**config.mk**
```make
export PLATFORM = ihp-sg13g2
export DESIGN_NAME = tdc_stream_sequencer
export DESIGN_NICKNAME = d
export VERILOG_FILES = /design/src/rtl/sifh_tx_pkg.sv /design/src/rtl/acq_hold_reg.sv /design/src/rtl/tdc_stream_sequencer.sv
export SDC_FILE = /design/constraint.sdc
export NUM_CORES = 1
export LEC_CHECK = 0
export ABC_AREA = 0
export ABC_CLOCK_PERIOD_IN_PS = 11450
export BUFFER_PORTS_ARGS = -buffer_cell sg13g2_buf_2
export CORE_ASPECT_RATIO = 2
export CORE_UTILIZATION = 40
export CTS_BUF_LIST = sg13g2_buf_8
export CTS_CLUSTER_DIAMETER = 120
export DETAILED_ROUTE_END_ITERATION = 10
export SLEW_MARGIN = 25
export SYNTH_ARGS = -nofsm -noshare
export SYNTH_HDL_FRONTEND = slang
export SYNTH_SLANG_ARGS = --single-unit
```
**constraint.sdc**
```tcl
create_clock -name clk -period 11.45 [get_ports clk]
set_input_delay 1.145 -clock clk [delete_from_list [all_inputs] [get_ports clk]]
set_output_delay 1.145 -clock clk [all_outputs]
set_load 0.02 [all_outputs]
```
**src/rtl/sifh_tx_pkg.sv**
```systemverilog
// Shared definitions for the SiFH timestamp transmit path: sequencer states,
// default geometry, counter-width helper and the no-photon code.
package sifh_tx_pkg;

  typedef enum logic [1:0] {
    IDLE = 2'd0,
    SEND = 2'd1,
    GAP  = 2'd2
  } tx_state_e;

  localparam int NP_DEF        = 16;
  localparam int DATA_NUM_DEF  = 2;
  localparam int PIXEL_NUM_DEF = 8;
  localparam int ACQ_NUM_DEF   = 33333;
  localparam int FRAME_GAP_DEF = 4;

  // Wide enough for any timestamp width; users slice the low NP bits.
  localparam logic [63:0] NO_PHOTON = '1;

  function automatic int cnt_width(input int n);
    return (n > 1) ? $clog2(n) : 1;
  endfunction

endpackage

```
**src/rtl/acq_hold_reg.sv**
```systemverilog
// One-entry valid/ready holding register for an acquisition word and its hit mask.
// Ready is a flop so upstream never sees a combinational path from its own valid.
module acq_hold_reg
  import sifh_tx_pkg::*;
#(
  parameter int DW = 32,
  parameter int HW = 4
) (
  input  logic          clk,
  input  logic          res,
  input  logic          in_valid,
  input  logic [DW-1:0] in_data,
  input  logic [HW-1:0] in_hit,
  input  logic          pop,
  output logic          ready,
  output logic          full,
  output logic [DW-1:0] out_data,
  output logic [HW-1:0] out_hit
);

  logic          full_q, full_d;
  logic          ready_q, ready_d;
  logic [DW-1:0] data_q, data_d;
  logic [HW-1:0] hit_q, hit_d;
  logic          accept_s;

  always_comb begin
    accept_s = in_valid & ready_q;
    full_d   = full_q;
    data_d   = data_q;
    hit_d    = hit_q;
    if (accept_s) begin
      full_d = 1'b1;
      data_d = in_data;
      hit_d  = in_hit;
    end else if (pop) begin
      full_d = 1'b0;
    end else begin
      full_d = full_q;
    end
    ready_d = ~full_d;
  end

  always_ff @(posedge clk or posedge res) begin
    if (res) begin
      full_q  <= 1'b0;
      ready_q <= 1'b1;
      data_q  <= '0;
      hit_q   <= '0;
    end else begin
      full_q  <= full_d;
      ready_q <= ready_d;
      data_q  <= data_d;
      hit_q   <= hit_d;
    end
  end

  assign ready    = ready_q;
  assign full     = full_q;
  assign out_data = data_q;
  assign out_hit  = hit_q;

endmodule

```
**src/rtl/tdc_stream_sequencer.sv**
```systemverilog
// Serialises per-acquisition TDC timestamp words into the histogram builder's
// wrEn/data stream (slot fastest, then acquisition) with an idle gap per frame.
module tdc_stream_sequencer
  import sifh_tx_pkg::*;
#(
  parameter int NP        = NP_DEF,
  parameter int DATA_NUM  = DATA_NUM_DEF,
  parameter int PIXEL_NUM = PIXEL_NUM_DEF,
  parameter int ACQ_NUM   = ACQ_NUM_DEF,
  parameter int FRAME_GAP = FRAME_GAP_DEF
) (
  input  logic                             clk,
  input  logic                             res,
  input  logic                             acq_valid,
  output logic                             acq_ready,
  input  logic [PIXEL_NUM*DATA_NUM*NP-1:0] acq_data,
  input  logic [PIXEL_NUM*DATA_NUM-1:0]    acq_hit,
  output logic                             wrEn,
  output logic [NP-1:0]                    data,
  output logic                             frame_done,
  output logic                             busy
);

  localparam int BEATS  = PIXEL_NUM * DATA_NUM;
  localparam int WORD_W = BEATS * NP;
  localparam int BEAT_W = cnt_width(BEATS);
  localparam int ACQ_W  = cnt_width(ACQ_NUM);
  localparam int GAP_W  = cnt_width(FRAME_GAP);

  localparam logic [BEAT_W-1:0] BEAT_LAST    = BEAT_W'(BEATS - 1);
  localparam logic [ACQ_W-1:0]  ACQ_LAST     = ACQ_W'(ACQ_NUM - 1);
  localparam logic [GAP_W-1:0]  GAP_LAST     = GAP_W'(FRAME_GAP - 1);
  localparam logic [NP-1:0]     NO_PHOTON_NP = NO_PHOTON[NP-1:0];

  tx_state_e         state_q, state_d;
  logic [BEAT_W-1:0] beat_idx_q, beat_idx_d;
  logic [ACQ_W-1:0]  acq_idx_q, acq_idx_d;
  logic [GAP_W-1:0]  gap_cnt_q, gap_cnt_d;
  logic [WORD_W-1:0] shift_q, shift_d;
  logic              wr_en_q, wr_en_d;
  logic [NP-1:0]     data_q, data_d;
  logic              frame_done_q, frame_done_d;
  logic              busy_q, busy_d;

  logic              hold_ready_s, hold_full_s;
  logic [WORD_W-1:0] hold_data_s, masked_s;
  logic [BEATS-1:0]  hold_hit_s;
  logic              last_beat_s, frame_end_s, gap_last_s;
  logic              transfer_s, advance_s, accept_s, hold_next_s;

  acq_hold_reg #(
    .DW(WORD_W),
    .HW(BEATS)
  ) u_hold (
    .clk     (clk),
    .res     (res),
    .in_valid(acq_valid),
    .in_data (acq_data),
    .in_hit  (acq_hit),
    .pop     (transfer_s),
    .ready   (hold_ready_s),
    .full    (hold_full_s),
    .out_data(hold_data_s),
    .out_hit (hold_hit_s)
  );

  // Empty slots become the no-photon code as the word moves into the shifter.
  always_comb begin
    masked_s = '0;
    for (int b = 0; b < BEATS; b++) begin
      masked_s[b*NP +: NP] = hold_hit_s[b] ? hold_data_s[b*NP +: NP] : NO_PHOTON_NP;
    end
  end

  always_comb begin
    last_beat_s = (beat_idx_q == BEAT_LAST);
    frame_end_s = (acq_idx_q == ACQ_LAST);
    gap_last_s  = (gap_cnt_q == GAP_LAST);
    transfer_s  = hold_full_s & ((state_q == IDLE) |
                                 ((state_q == SEND) & last_beat_s & ~frame_end_s) |
                                 ((state_q == GAP) & gap_last_s));
    advance_s   = (state_q == SEND) & ~last_beat_s;
    accept_s    = acq_valid & hold_ready_s;
    hold_next_s = accept_s | (hold_full_s & ~transfer_s);

    wr_en_d    = transfer_s | advance_s;
    data_d     = transfer_s ? masked_s[NP-1:0] : (advance_s ? shift_q[NP-1:0] : data_q);
    shift_d    = transfer_s ? (masked_s >> NP) : (advance_s ? (shift_q >> NP) : shift_q);
    beat_idx_d = transfer_s ? '0 : (advance_s ? beat_idx_q + BEAT_W'(1) : beat_idx_q);

    state_d      = state_q;
    acq_idx_d    = acq_idx_q;
    gap_cnt_d    = gap_cnt_q;
    frame_done_d = 1'b0;
    case (state_q)
      IDLE: state_d = transfer_s ? SEND : IDLE;
      SEND: begin
        if (!last_beat_s) begin
          state_d = SEND;
        end else if (frame_end_s) begin
          state_d      = GAP;
          acq_idx_d    = '0;
          gap_cnt_d    = '0;
          frame_done_d = 1'b1;
        end else begin
          acq_idx_d = acq_idx_q + ACQ_W'(1);
          state_d   = transfer_s ? SEND : IDLE;
        end
      end
      GAP: begin
        if (gap_last_s) begin
          state_d = transfer_s ? SEND : IDLE;
        end else begin
          gap_cnt_d = gap_cnt_q + GAP_W'(1);
        end
      end
      default: state_d = IDLE;
    endcase
    busy_d = (state_d != IDLE) | hold_next_s;
  end

  // Sequencer state, counters and registered stream outputs.
  always_ff @(posedge clk or posedge res) begin
    if (res) begin
      state_q      <= IDLE;
      beat_idx_q   <= '0;
      acq_idx_q    <= '0;
      gap_cnt_q    <= '0;
      shift_q      <= '0;
      wr_en_q      <= 1'b0;
      data_q       <= NO_PHOTON_NP;
      frame_done_q <= 1'b0;
      busy_q       <= 1'b0;
    end else begin
      state_q      <= state_d;
      beat_idx_q   <= beat_idx_d;
      acq_idx_q    <= acq_idx_d;
      gap_cnt_q    <= gap_cnt_d;
      shift_q      <= shift_d;
      wr_en_q      <= wr_en_d;
      data_q       <= data_d;
      frame_done_q <= frame_done_d;
      busy_q       <= busy_d;
    end
  end

  assign acq_ready  = hold_ready_s;
  assign wrEn       = wr_en_q;
  assign data       = data_q;
  assign frame_done = frame_done_q;
  assign busy       = busy_q;

endmodule

```
==> impl_metrics.tcl, run 1 <==
set metrics [dict create \
    status "complete, but fails checks" \
    violations "max-fanout violations" \
    hpwl_um 90300 \
    cp_top_family "buffers and inverters" \
    cts.clk_slew.worst_paths_ns 0.03 \
    io_buffer_count 294 \
    gp_congestion 0.551 \
    cap_violations 0 \
    drv_fanout 1 \
    die_y_um 554 \
    yosysSeqAreaShare_pct 50.5 \
    antenna_found_initial 0 \
    insertion_delay_ns 0.40 \
    crit_buf_inv 8 \
    synthTopCellsByArea "dfrbpq_1 (51%), mux2_1 (9.2%), a21o_1 (5.4%), and3_1 (5.3%), a22oi_1 (5.1%)" \
    synthFlopType "dfrbpq_1" \
    slowest_delay_ns 0.29 \
    cp-end-kind "flip-flop" \
    postCtsSetupBuffers 0 \
    post-route-min-period_ns 3.07 \
    synth_common_cells "dfrbpq_1 (556), mux2_1 (274), o21ai_1 (268)" \
    rows 137 \
    rsz0062_at_grt "no" \
    ant_nets 0 \
    sw_frac_of_total_pct 24.5 \
    overflow 0 \
    core_um2 134000 \
    wire_per_inst_um 33.3 \
    numCtsBuffers 87 \
    clockBufferDepth 3 \
    dr.pass1.iters 4 \
    p_int_mw 5.36 \
    grt_max_degree 17 \
    worstSetupPathType "in2reg" \
    fin_skew_ns 0.0217 \
    netlist_area_um2 53900 \
    ir_worst_vdd_mv 1.85 \
    critical_path.startpoint_type "input port" \
    multiInputGateArea_um2 21500 \
    seq_area_um2 27200 \
    hold_violations 0 \
    die_w_um 295 \
    relSlewSlack_pct 85.6 \
    routed_via_density 6.71 \
    dieArea_um2 163000 \
    ys_types 33 \
    dr_wl_metal4_um 3250 \
    synth_top_area_share_pct 50.5 \
    synth_warnings 1 \
    antenna_cells 0 \
    static-leakage-power_nw 5080 \
    pwr-share-clk_pct 15.9 \
    synth_nets 3051 \
    cp_max_fo 8 \
    cts_tree "built" \
    ctsResizeCount 0 \
    hp-class "reg2reg" \
    finalCritPeriodShare_pct 26.8 \
    wl_metal3_um 46100 \
    power_density_nw_per_um2 123 \
    vias 22500 \
    initial_core_util_pct 40.2 \
    cts-root-buf "buf_8" \
    power_frac_seq_pct 57.8 \
    p_comb_share_pct 26.3 \
    maxClockFrequency_mhz 326 \
    grt_pass1_wl_um 166000 \
    synth_area_per_cell_um2 19.4 \
    cts.sinks 556 \
    first_global_vias 23000 \
    ys_ff_latch 556 \
    yosysTopAreaCell "dfrbpq_1" \
    final_max_slew_viol_count 0 \
    path_cells "buf_2 -> nor2b_1 -> buf_1 -> buf_1 -> buf_1 -> buf_1 -> buf_1 -> buf_1 -> buf_1 -> mux2_1" \
    fin_tns_setup_ns 0 \
    tightest_slew_ns 0.360 \
    final_net_count 3622 \
    crit_path_frequent_cell "buf_1" \
    cp_slowest_cell "buf_1" \
    fillers 8105 \
    drive_above_1_share_pct 12.0 \
    taps 0 \
    drcViolationCount 0 \
    wl_metal2_um 62300 \
    switching_power_mw 1.74 \
    pin_count 295 \
    post-synth-top-count-cell "dfrbpq_1" \
    drt_wl_total_um 112000 \
    drt_iter0_drc 1300 \
    setup_viol 0 \
    syn_to_final_growth_pct 6.96 \
    cts_hold_buf 0 \
    cts_max_level 4 \
    arrival_ns 3.34 \
    synth_cells 2776 \
    setup_slack_ns 8.38 \
    post-place-ws_ns 7.93 \
    crit_required_ns 11.72 \
    gr-usage-all-layers_pct 8.82 \
]
power groups by stage:
stage	clock, mW	sequential [mW]	combinational, mW
5_1_grt	1.21	4.18	2.06
3_5_place_dp	0	4.14	1.87
6_report	1.13	4.11	1.87
2_1_floorplan	0	4.09	1.68
4_1_cts	1.14	4.12	1.87
3_3_place_gp	0	4.14	1.83
cell type report:
type                       count  share of cell area (%)
clock buffer                  97                    3.97
clock inverter                 1                  0.0189
inverter                      26                   0.248
multi-input combinational   1856                    37.3
sequential                   556                    47.2
timing repair buffer         820                    11.2
cells in the final DEF (no fill, tap or decap):
cell type    n
xnor2_1      8
nand4_1      8
nand2_1     19
inv_4        1
xor2_1       3
nand3_1     25
buf_2      294
nor2_2       4
nor2b_1    261
and4_1       4
a21oi_1    246
nor3_1       2
buf_1      526
a22oi_1    256
buf_8       97
and2_1       2
a21oi_2      1
nor2b_2      4
a221oi_1     1
dfrbpq_1   556
o21ai_1    268
inv_2        1
mux2_1     274
nor4_1       2
nor2_1      10
and3_1     225
inv_1       25
nand2b_1     1
nor3_2       1
a21o_1     229
or3_1        1
a21o_2       1
layer usage:
| layer | up-vias | global-route usage [%] | part of all wire, % |
|---|---|---|---|
| Metal1 | 11600 | - | - |
| Metal2 | 10400 | 23.2 | 56 |
| Metal3 | 497 | 12.9 | 41 |
| Metal4 | 5 | 0.108 | 2.9 |
| Metal5 | - | 0 | 0.017 |
registers in the layout (all words and copies together), names as in the netlist:
register         flops
acq_idx_q           16
beat_idx_q           4
busy                 1
data                16
frame_done           1
gap_cnt_q            2
shift_q            240
state_q              2
u_hold.full          1
u_hold.out_data    256
u_hold.out_hit      16
u_hold.ready         1
kinds of logic (layout without fill, tap and decap cells):
group	after synthesis	in the layout	synth area share (%)
buf+inv	364	944	9.59
simple gates	569	569	11.1
mux	274	274	9.22
flops	556	556	50.5
compound gates	1002	1002	19.3
xor+xnor	11	11	0.296
path summary, 6_finish.rpt:
check                                          startpoint                                to  slack, ns  depth (start not counted)
worst max-delay path                            acq_valid  u_hold.out_data[160]$_DFFE_PP0P_       8.38                         10
worst min-delay path             acq_idx_q[8]$_DFFE_PP0P_          acq_idx_q[8]$_DFFE_PP0P_       0.30                          1
worst max register to register  beat_idx_q[1]$_DFFE_PP0P_           shift_q[97]$_DFFE_PP0P_       8.86                         12
worst min register to register   acq_idx_q[8]$_DFFE_PP0P_          acq_idx_q[8]$_DFFE_PP0P_       0.30                          1
max in group asynchronous                             res  u_hold.out_data[208]$_DFFE_PP0P_       8.64                         10
min in group asynchronous                             res  u_hold.out_data[116]$_DFFE_PP0P_       1.05                          2
worst reg2reg max path, delay by kind of cell (launching register included):
family	cells	stage delay, ns
DFF	1	0.25
buffers and inverters	7	1.46
and+or+nand+nor	2	0.30
AOI/OAI and AO/OA	3	0.48
stage by stage:
step	utilization, %	area [µm²]	instances	power, mW	hold slack [ns]
after floorplan	-	53900	2776	5.77	0.267
after global placement	41.3	55400	3258	5.98	0.288
after detailed placement	41.3	55400	3258	6.01	0.291
after CTS	43.0	57700	3356	7.13	0.303
after global routing	43.0	57700	3356	7.46	0.317
final	43.0	57700	3356	7.11	0.300
(Power assumes the default switching activity.)
==> inputs of run 2 (changes only) <==
--- a/config.mk
+++ b/config.mk
@@ -6,7 +6,7 @@
 export NUM_CORES = 1
 export LEC_CHECK = 0
 export ABC_AREA = 0
-export ABC_CLOCK_PERIOD_IN_PS = 11450
+export ABC_CLOCK_PERIOD_IN_PS = 2900
 export BUFFER_PORTS_ARGS = -buffer_cell sg13g2_buf_2
 export CORE_ASPECT_RATIO = 2
 export CORE_UTILIZATION = 40
==> constraint.sdc (replaced) <==
create_clock -name clk -period 2.9 [get_ports clk]
set_input_delay 0.29 -clock clk [delete_from_list [all_inputs] [get_ports clk]]
set_output_delay 0.29 -clock clk [all_outputs]
set_load 0.02 [all_outputs]
==> impl_metrics.tcl, run 2 (synthesized netlist as in run 1, its figures left out) <==
set metrics [dict create \
    cp_max_fo 8 \
    largest_register_ffs 256 \
    setup_viol 0 \
    dr_wl_metal4_um 4940 \
    initial_core_util_pct 40.2 \
    worstSetupPathType "reg2reg" \
    numCtsBuffers 87 \
    final_net_count 3668 \
    die_y_um 554 \
    dieArea_um2 163000 \
    wire_per_inst_um 33.6 \
    gp_congestion 0.570 \
    cap_violations 0 \
    r2r_slack_ns 0.94 \
    taps 0 \
    drt_iter0_drc 1577 \
    arrival_ns 2.22 \
    insertion_delay_ns 0.39 \
    final_max_slew_viol_count 0 \
    gr-usage-all-layers_pct 8.99 \
    fillers 8050 \
    power_density_nw_per_um2 482 \
    multiInputGateArea_um2 21500 \
    ir_worst_vdd_mv 5.86 \
    grt_pass1_wl_um 170000 \
    rsz0062_at_grt "no" \
    drt_wl_total_um 114000 \
    dr.pass1.iters 7 \
    final_cell_mix "dfrbpq_1 (556), buf_1 (517), buf_2 (310), mux2_1 (274), o21ai_1 (268)" \
    placedCellCount 3273 \
    violations "max-fanout violations" \
    ant_nets 0 \
    tightest_slew_ns 0.311 \
    crit_required_ns 3.16 \
    final_common_cell "dfrbpq_1" \
    drv_fanout 1 \
    antenna_found_initial 0 \
    drcViolationCount 0 \
    first_global_vias 23600 \
    post-route-min-period_ns 1.96 \
    relSlewSlack_pct 87.6 \
    hp-class "in2reg" \
    wl_metal3_um 46800 \
    fin_skew_ns 0.0164 \
    antenna_cells 0 \
    routed_via_density 6.76 \
    status "complete, but fails checks" \
    pin_count 295 \
    cp-end-kind "flip-flop" \
    drive_above_1_share_pct 12.6 \
    io_buffer_count 294 \
    maxClockFrequency_mhz 509 \
    cts.sinks 556 \
    syn_to_final_growth_pct 8.34 \
    die_w_um 295 \
    ctsResizeCount 0 \
    clockBufferDepth 3 \
    seq_area_um2 27200 \
    holdWs_ns 0.0985 \
    overflow 0 \
    core_um2 134000 \
    wl_metal2_um 62500 \
    hpwl_um 91300 \
    finalCritPeriodShare_pct 67.8 \
    vias 23000 \
    rows 137 \
    grt_max_degree 17 \
    cts.clk_slew.worst_paths_ns 0.04 \
    fin_tns_setup_ns 0 \
    post-place-ws_ns 0.918 \
    cts_max_level 4 \
    static-leakage-power_nw 5050 \
    critical_path.startpoint_type "flip-flop" \
    cts_tree "built" \
    final_cells 3402 \
    cts-root-buf "buf_8" \
    hold_violations 0 \
    setup_slack_ns 0.935 \
]
run 2: worst max-delay path, cell delays in order (launching register included):
cell and delay, ns:
dfrbpq_1 0.23, nor2b_1 0.26, nand3_1 0.16, a21oi_1 0.14, buf_2 0.23, buf_1 0.22, buf_1 0.19, buf_1 0.20
o21ai_1 0.09, a21o_1 0.12
run 2: routing by layer:
metal | global-route usage, % | vias up | part of all wire [%]
Metal2 | 23.6 | 10600 | 55
Metal5 | 0 | - | 0.012
Metal1 | - | 11700 | -
Metal4 | 0.208 | 2 | 4.3
Metal3 | 13.1 | 702 | 41
run 2: final timing paths:
check / end / cells past startpoint / from
min reg2reg: shift_q[233]$_DFFE_PP0P_ / 2 / shift_q[233]$_DFFE_PP0P_
max reg2reg: shift_q[152]$_DFFE_PP0P_ / 9 / state_q[0]$_DFF_PP0_
max in group asynchronous: u_hold.out_data[152]$_DFFE_PP0P_ / 6 / res
min: u_hold.out_data[90]$_DFFE_PP0P_ / 2 / acq_data[90]
min in group asynchronous: u_hold.out_data[12]$_DFFE_PP0P_ / 2 / res
max: shift_q[152]$_DFFE_PP0P_ / 9 / state_q[0]$_DFF_PP0_
run 2: layout make-up:
type	instances	area share [%]
clock inverters	1	0.0186
multi-input cells	1856	36.8
repair buffers	866	12.4
clock buffers	97	3.92
inverters	26	0.255
flip-flops and latches	556	46.6
run 2: metrics by stage:
| step | util [%] | instance area, µm² | total power [mW] |
|---|---|---|---|
| CTS | 43.2 | 57900 | 28.3 |
| finish | 43.5 | 58400 | 28.2 |
| global placement | 41.4 | 55600 | 23.7 |
| global route | 43.5 | 58400 | 29.6 |
| floorplan | - | 53900 | 22.4 |
| detailed placement | 41.4 | 55600 | 23.8 |
run 2: where the power goes:
part	total [mW]	internal (mW)	switching, mW
Clock	4.44	2.46	1.97
Combinational	7.50	3.82	3.68
Sequential	16.2	14.9	1.28
Total	28.2	21.2	6.93
run 2: timing repair:
action	4_1_cts	5_1_grt
endpoints found under the hold margin	0	31
hold buffers	0	31
setup buffers	0	0
==> inputs of run 3 (changes only) <==
--- a/config.mk
+++ b/config.mk
@@ -6,7 +6,7 @@
 export NUM_CORES = 1
 export LEC_CHECK = 0
 export ABC_AREA = 0
-export ABC_CLOCK_PERIOD_IN_PS = 2900
+export ABC_CLOCK_PERIOD_IN_PS = 1800
 export BUFFER_PORTS_ARGS = -buffer_cell sg13g2_buf_2
 export CORE_ASPECT_RATIO = 2
 export CORE_UTILIZATION = 40
==> constraint.sdc (replaced) <==
create_clock -name clk -period 1.8 [get_ports clk]
set_input_delay 0.18 -clock clk [delete_from_list [all_inputs] [get_ports clk]]
set_output_delay 0.18 -clock clk [all_outputs]
set_load 0.02 [all_outputs]
==> impl_metrics.tcl, run 3 (synthesized netlist as in run 1, its figures left out) <==
set metrics [dict create \
    die_w_um 295 \
    cts_max_level 4 \
    power_density_nw_per_um2 730 \
    fin_area_um2 63600 \
    drcViolationCount 0 \
    drv_fanout 1 \
    drt_wl_total_um 121000 \
    taps 0 \
    drive_above_1_share_pct 13.4 \
    maxClockFrequency_mhz 582 \
    fin_skew_ns 0.0260 \
    clockBufferDepth 3 \
    syn_to_final_growth_pct 17.8 \
    io_buffer_count 294 \
    static-leakage-power_nw 4870 \
    cp_max_fo 8 \
    slowest_delay_ns 0.25 \
    worstSetupPathType "reg2reg" \
    overflow 0 \
    initial_core_util_pct 40.2 \
    r2r-start "beat_idx_q[2]$_DFFE_PP0P_" \
    r2r_slack_ns 0.08 \
    finalCritPeriodShare_pct 95.5 \
    gr-usage-all-layers_pct 9.56 \
    cts-root-buf "buf_8" \
    violations "max-fanout violations" \
    first_global_vias 24800 \
    final_common_cell "dfrbpq_1" \
    vias 24300 \
    grt_pass1_wl_um 181000 \
    crit_required_ns 2.07 \
    ant_nets 0 \
    dpl_cell_area_um2 56800 \
    pin_count 295 \
    rr_endpoint "shift_q[130]$_DFFE_PP0P_" \
    post-route-min-period_ns 1.72 \
    cts.sinks 556 \
    path_cells "and4_1 -> nand3_1 -> a21oi_1 -> buf_8 -> buf_8 -> buf_2 -> buf_1 -> buf_2 -> buf_1 -> o21ai_1 -> a21o_1" \
    tightest_slew_ns 0.396 \
    gp_congestion 0.560 \
    dieArea_um2 163000 \
    final_cell_mix "dfrbpq_1 (556), buf_1 (539), buf_2 (351), mux2_1 (274), dlygate4sd3_1 (272)" \
    hp-class "in2async" \
    grt_max_degree 17 \
    dr.pass1.iters 5 \
    status "complete, but fails checks" \
    die_y_um 554 \
    drt_iter0_drc 1571 \
    hpwl_um 92400 \
    largest_register_ffs 256 \
    cp_slowest_cell "and4_1" \
    insertion_delay_ns 0.39 \
    final_net_count 4000 \
    arrival_ns 1.99 \
    antenna_cells 0 \
    core_um2 134000 \
    setup_viol 0 \
    ir_worst_vdd_mv 12.6 \
    final_max_slew_viol_count 0 \
    cts_tree "built" \
    relSlewSlack_pct 84.2 \
    critical_path.startpoint_type "flip-flop" \
    hold_violations 0 \
    antenna_found_initial 0 \
    numCtsBuffers 87 \
    cap_violations 0 \
    wire_per_inst_um 32.4 \
    routed_via_density 6.51 \
    cts.clk_slew.worst_paths_ns 0.04 \
    cp-end-kind "flip-flop" \
    rows 137 \
    ff2ff_path_depth 11 \
    finalPower_mw 46.4 \
    rsz0062_at_grt "no" \
]
[run 3: area by class of cell]
type                       instances  area, µm²
fill                            7621      70700
inverter                          26        156
clock inverter                     1       10.9
timing repair buffer            1198      12300
clock buffer                      97       2290
sequential                       556      27200
multi-input combinational       1856      21500
[run 3: critical path, delay by kind of cell (launching register included)]
kind / cells / cell delay, ns
AOI/OAI and AO/OA: 3 / 0.35
buffers and inverters: 6 / 0.66
and+or+nand+nor: 2 / 0.38
DFF: 1 / 0.23
[run 3: how the worst max path moves through the flow]
stage | slack, ns | startpoint | cells past startpoint | to
after floorplan | 0.19 | res | 1 | acq_idx_q[0]$_DFFE_PP0P_
after global placement | 0.20 | state_q[0]$_DFF_PP0_ | 8 | shift_q[74]$_DFFE_PP0P_
after detailed placement | -0.04 | state_q[0]$_DFF_PP0_ | 11 | shift_q[130]$_DFFE_PP0P_
after CTS | 0.03 | beat_idx_q[3]$_DFFE_PP0P_ | 11 | shift_q[130]$_DFFE_PP0P_
after global routing | 0.002 | beat_idx_q[1]$_DFFE_PP0P_ | 11 | shift_q[130]$_DFFE_PP0P_
final | 0.08 | beat_idx_q[2]$_DFFE_PP0P_ | 11 | shift_q[130]$_DFFE_PP0P_
[run 3: repair_timing]
action / CTS / global route
endpoints found under the setup margin: 1 / 4
pin swaps: 0 / 0
hold buffers: 272 / 0
endpoints found under the hold margin: 272 / 0
cloned: 0 / 0
gates resized for setup: 1 / 1
setup buffers: 0 / 0
[run 3: metal layers]
metal,track usage [%],vias up,wire [µm],part of all wire [%]
Metal5,0,-,12,0.0099
Metal4,0.183,3,4250,3.5
Metal3,13.8,589,49000,40
Metal2,25.3,11300,67800,56
Metal1,-,12400,-,-
[run 3: power breakdown]
group          switching (mW)  internal [mW]  total, mW
Clock                    3.25           3.96       7.22
Combinational            6.19           6.78       13.0
Sequential               2.10           24.1       26.2
Total                    11.5           34.8       46.4
[run 3: through the flow]
step | utilization [%] | cells | setup TNS, ns | setup WS, ns | hold WS (ns)
after floorplan | - | 2776 | 0 | 0.194 | 0.267
after global placement | 42.3 | 3359 | 0 | 0.201 | 0.284
after detailed placement | 42.3 | 3364 | -0.100 | -0.0408 | 0.283
after CTS | 47.3 | 3734 | 0 | 0.0336 | 0.0602
after global routing | 47.3 | 3734 | 0 | 0.00178 | 0.0162
final | 47.3 | 3734 | 0 | 0.0816 | 0.139
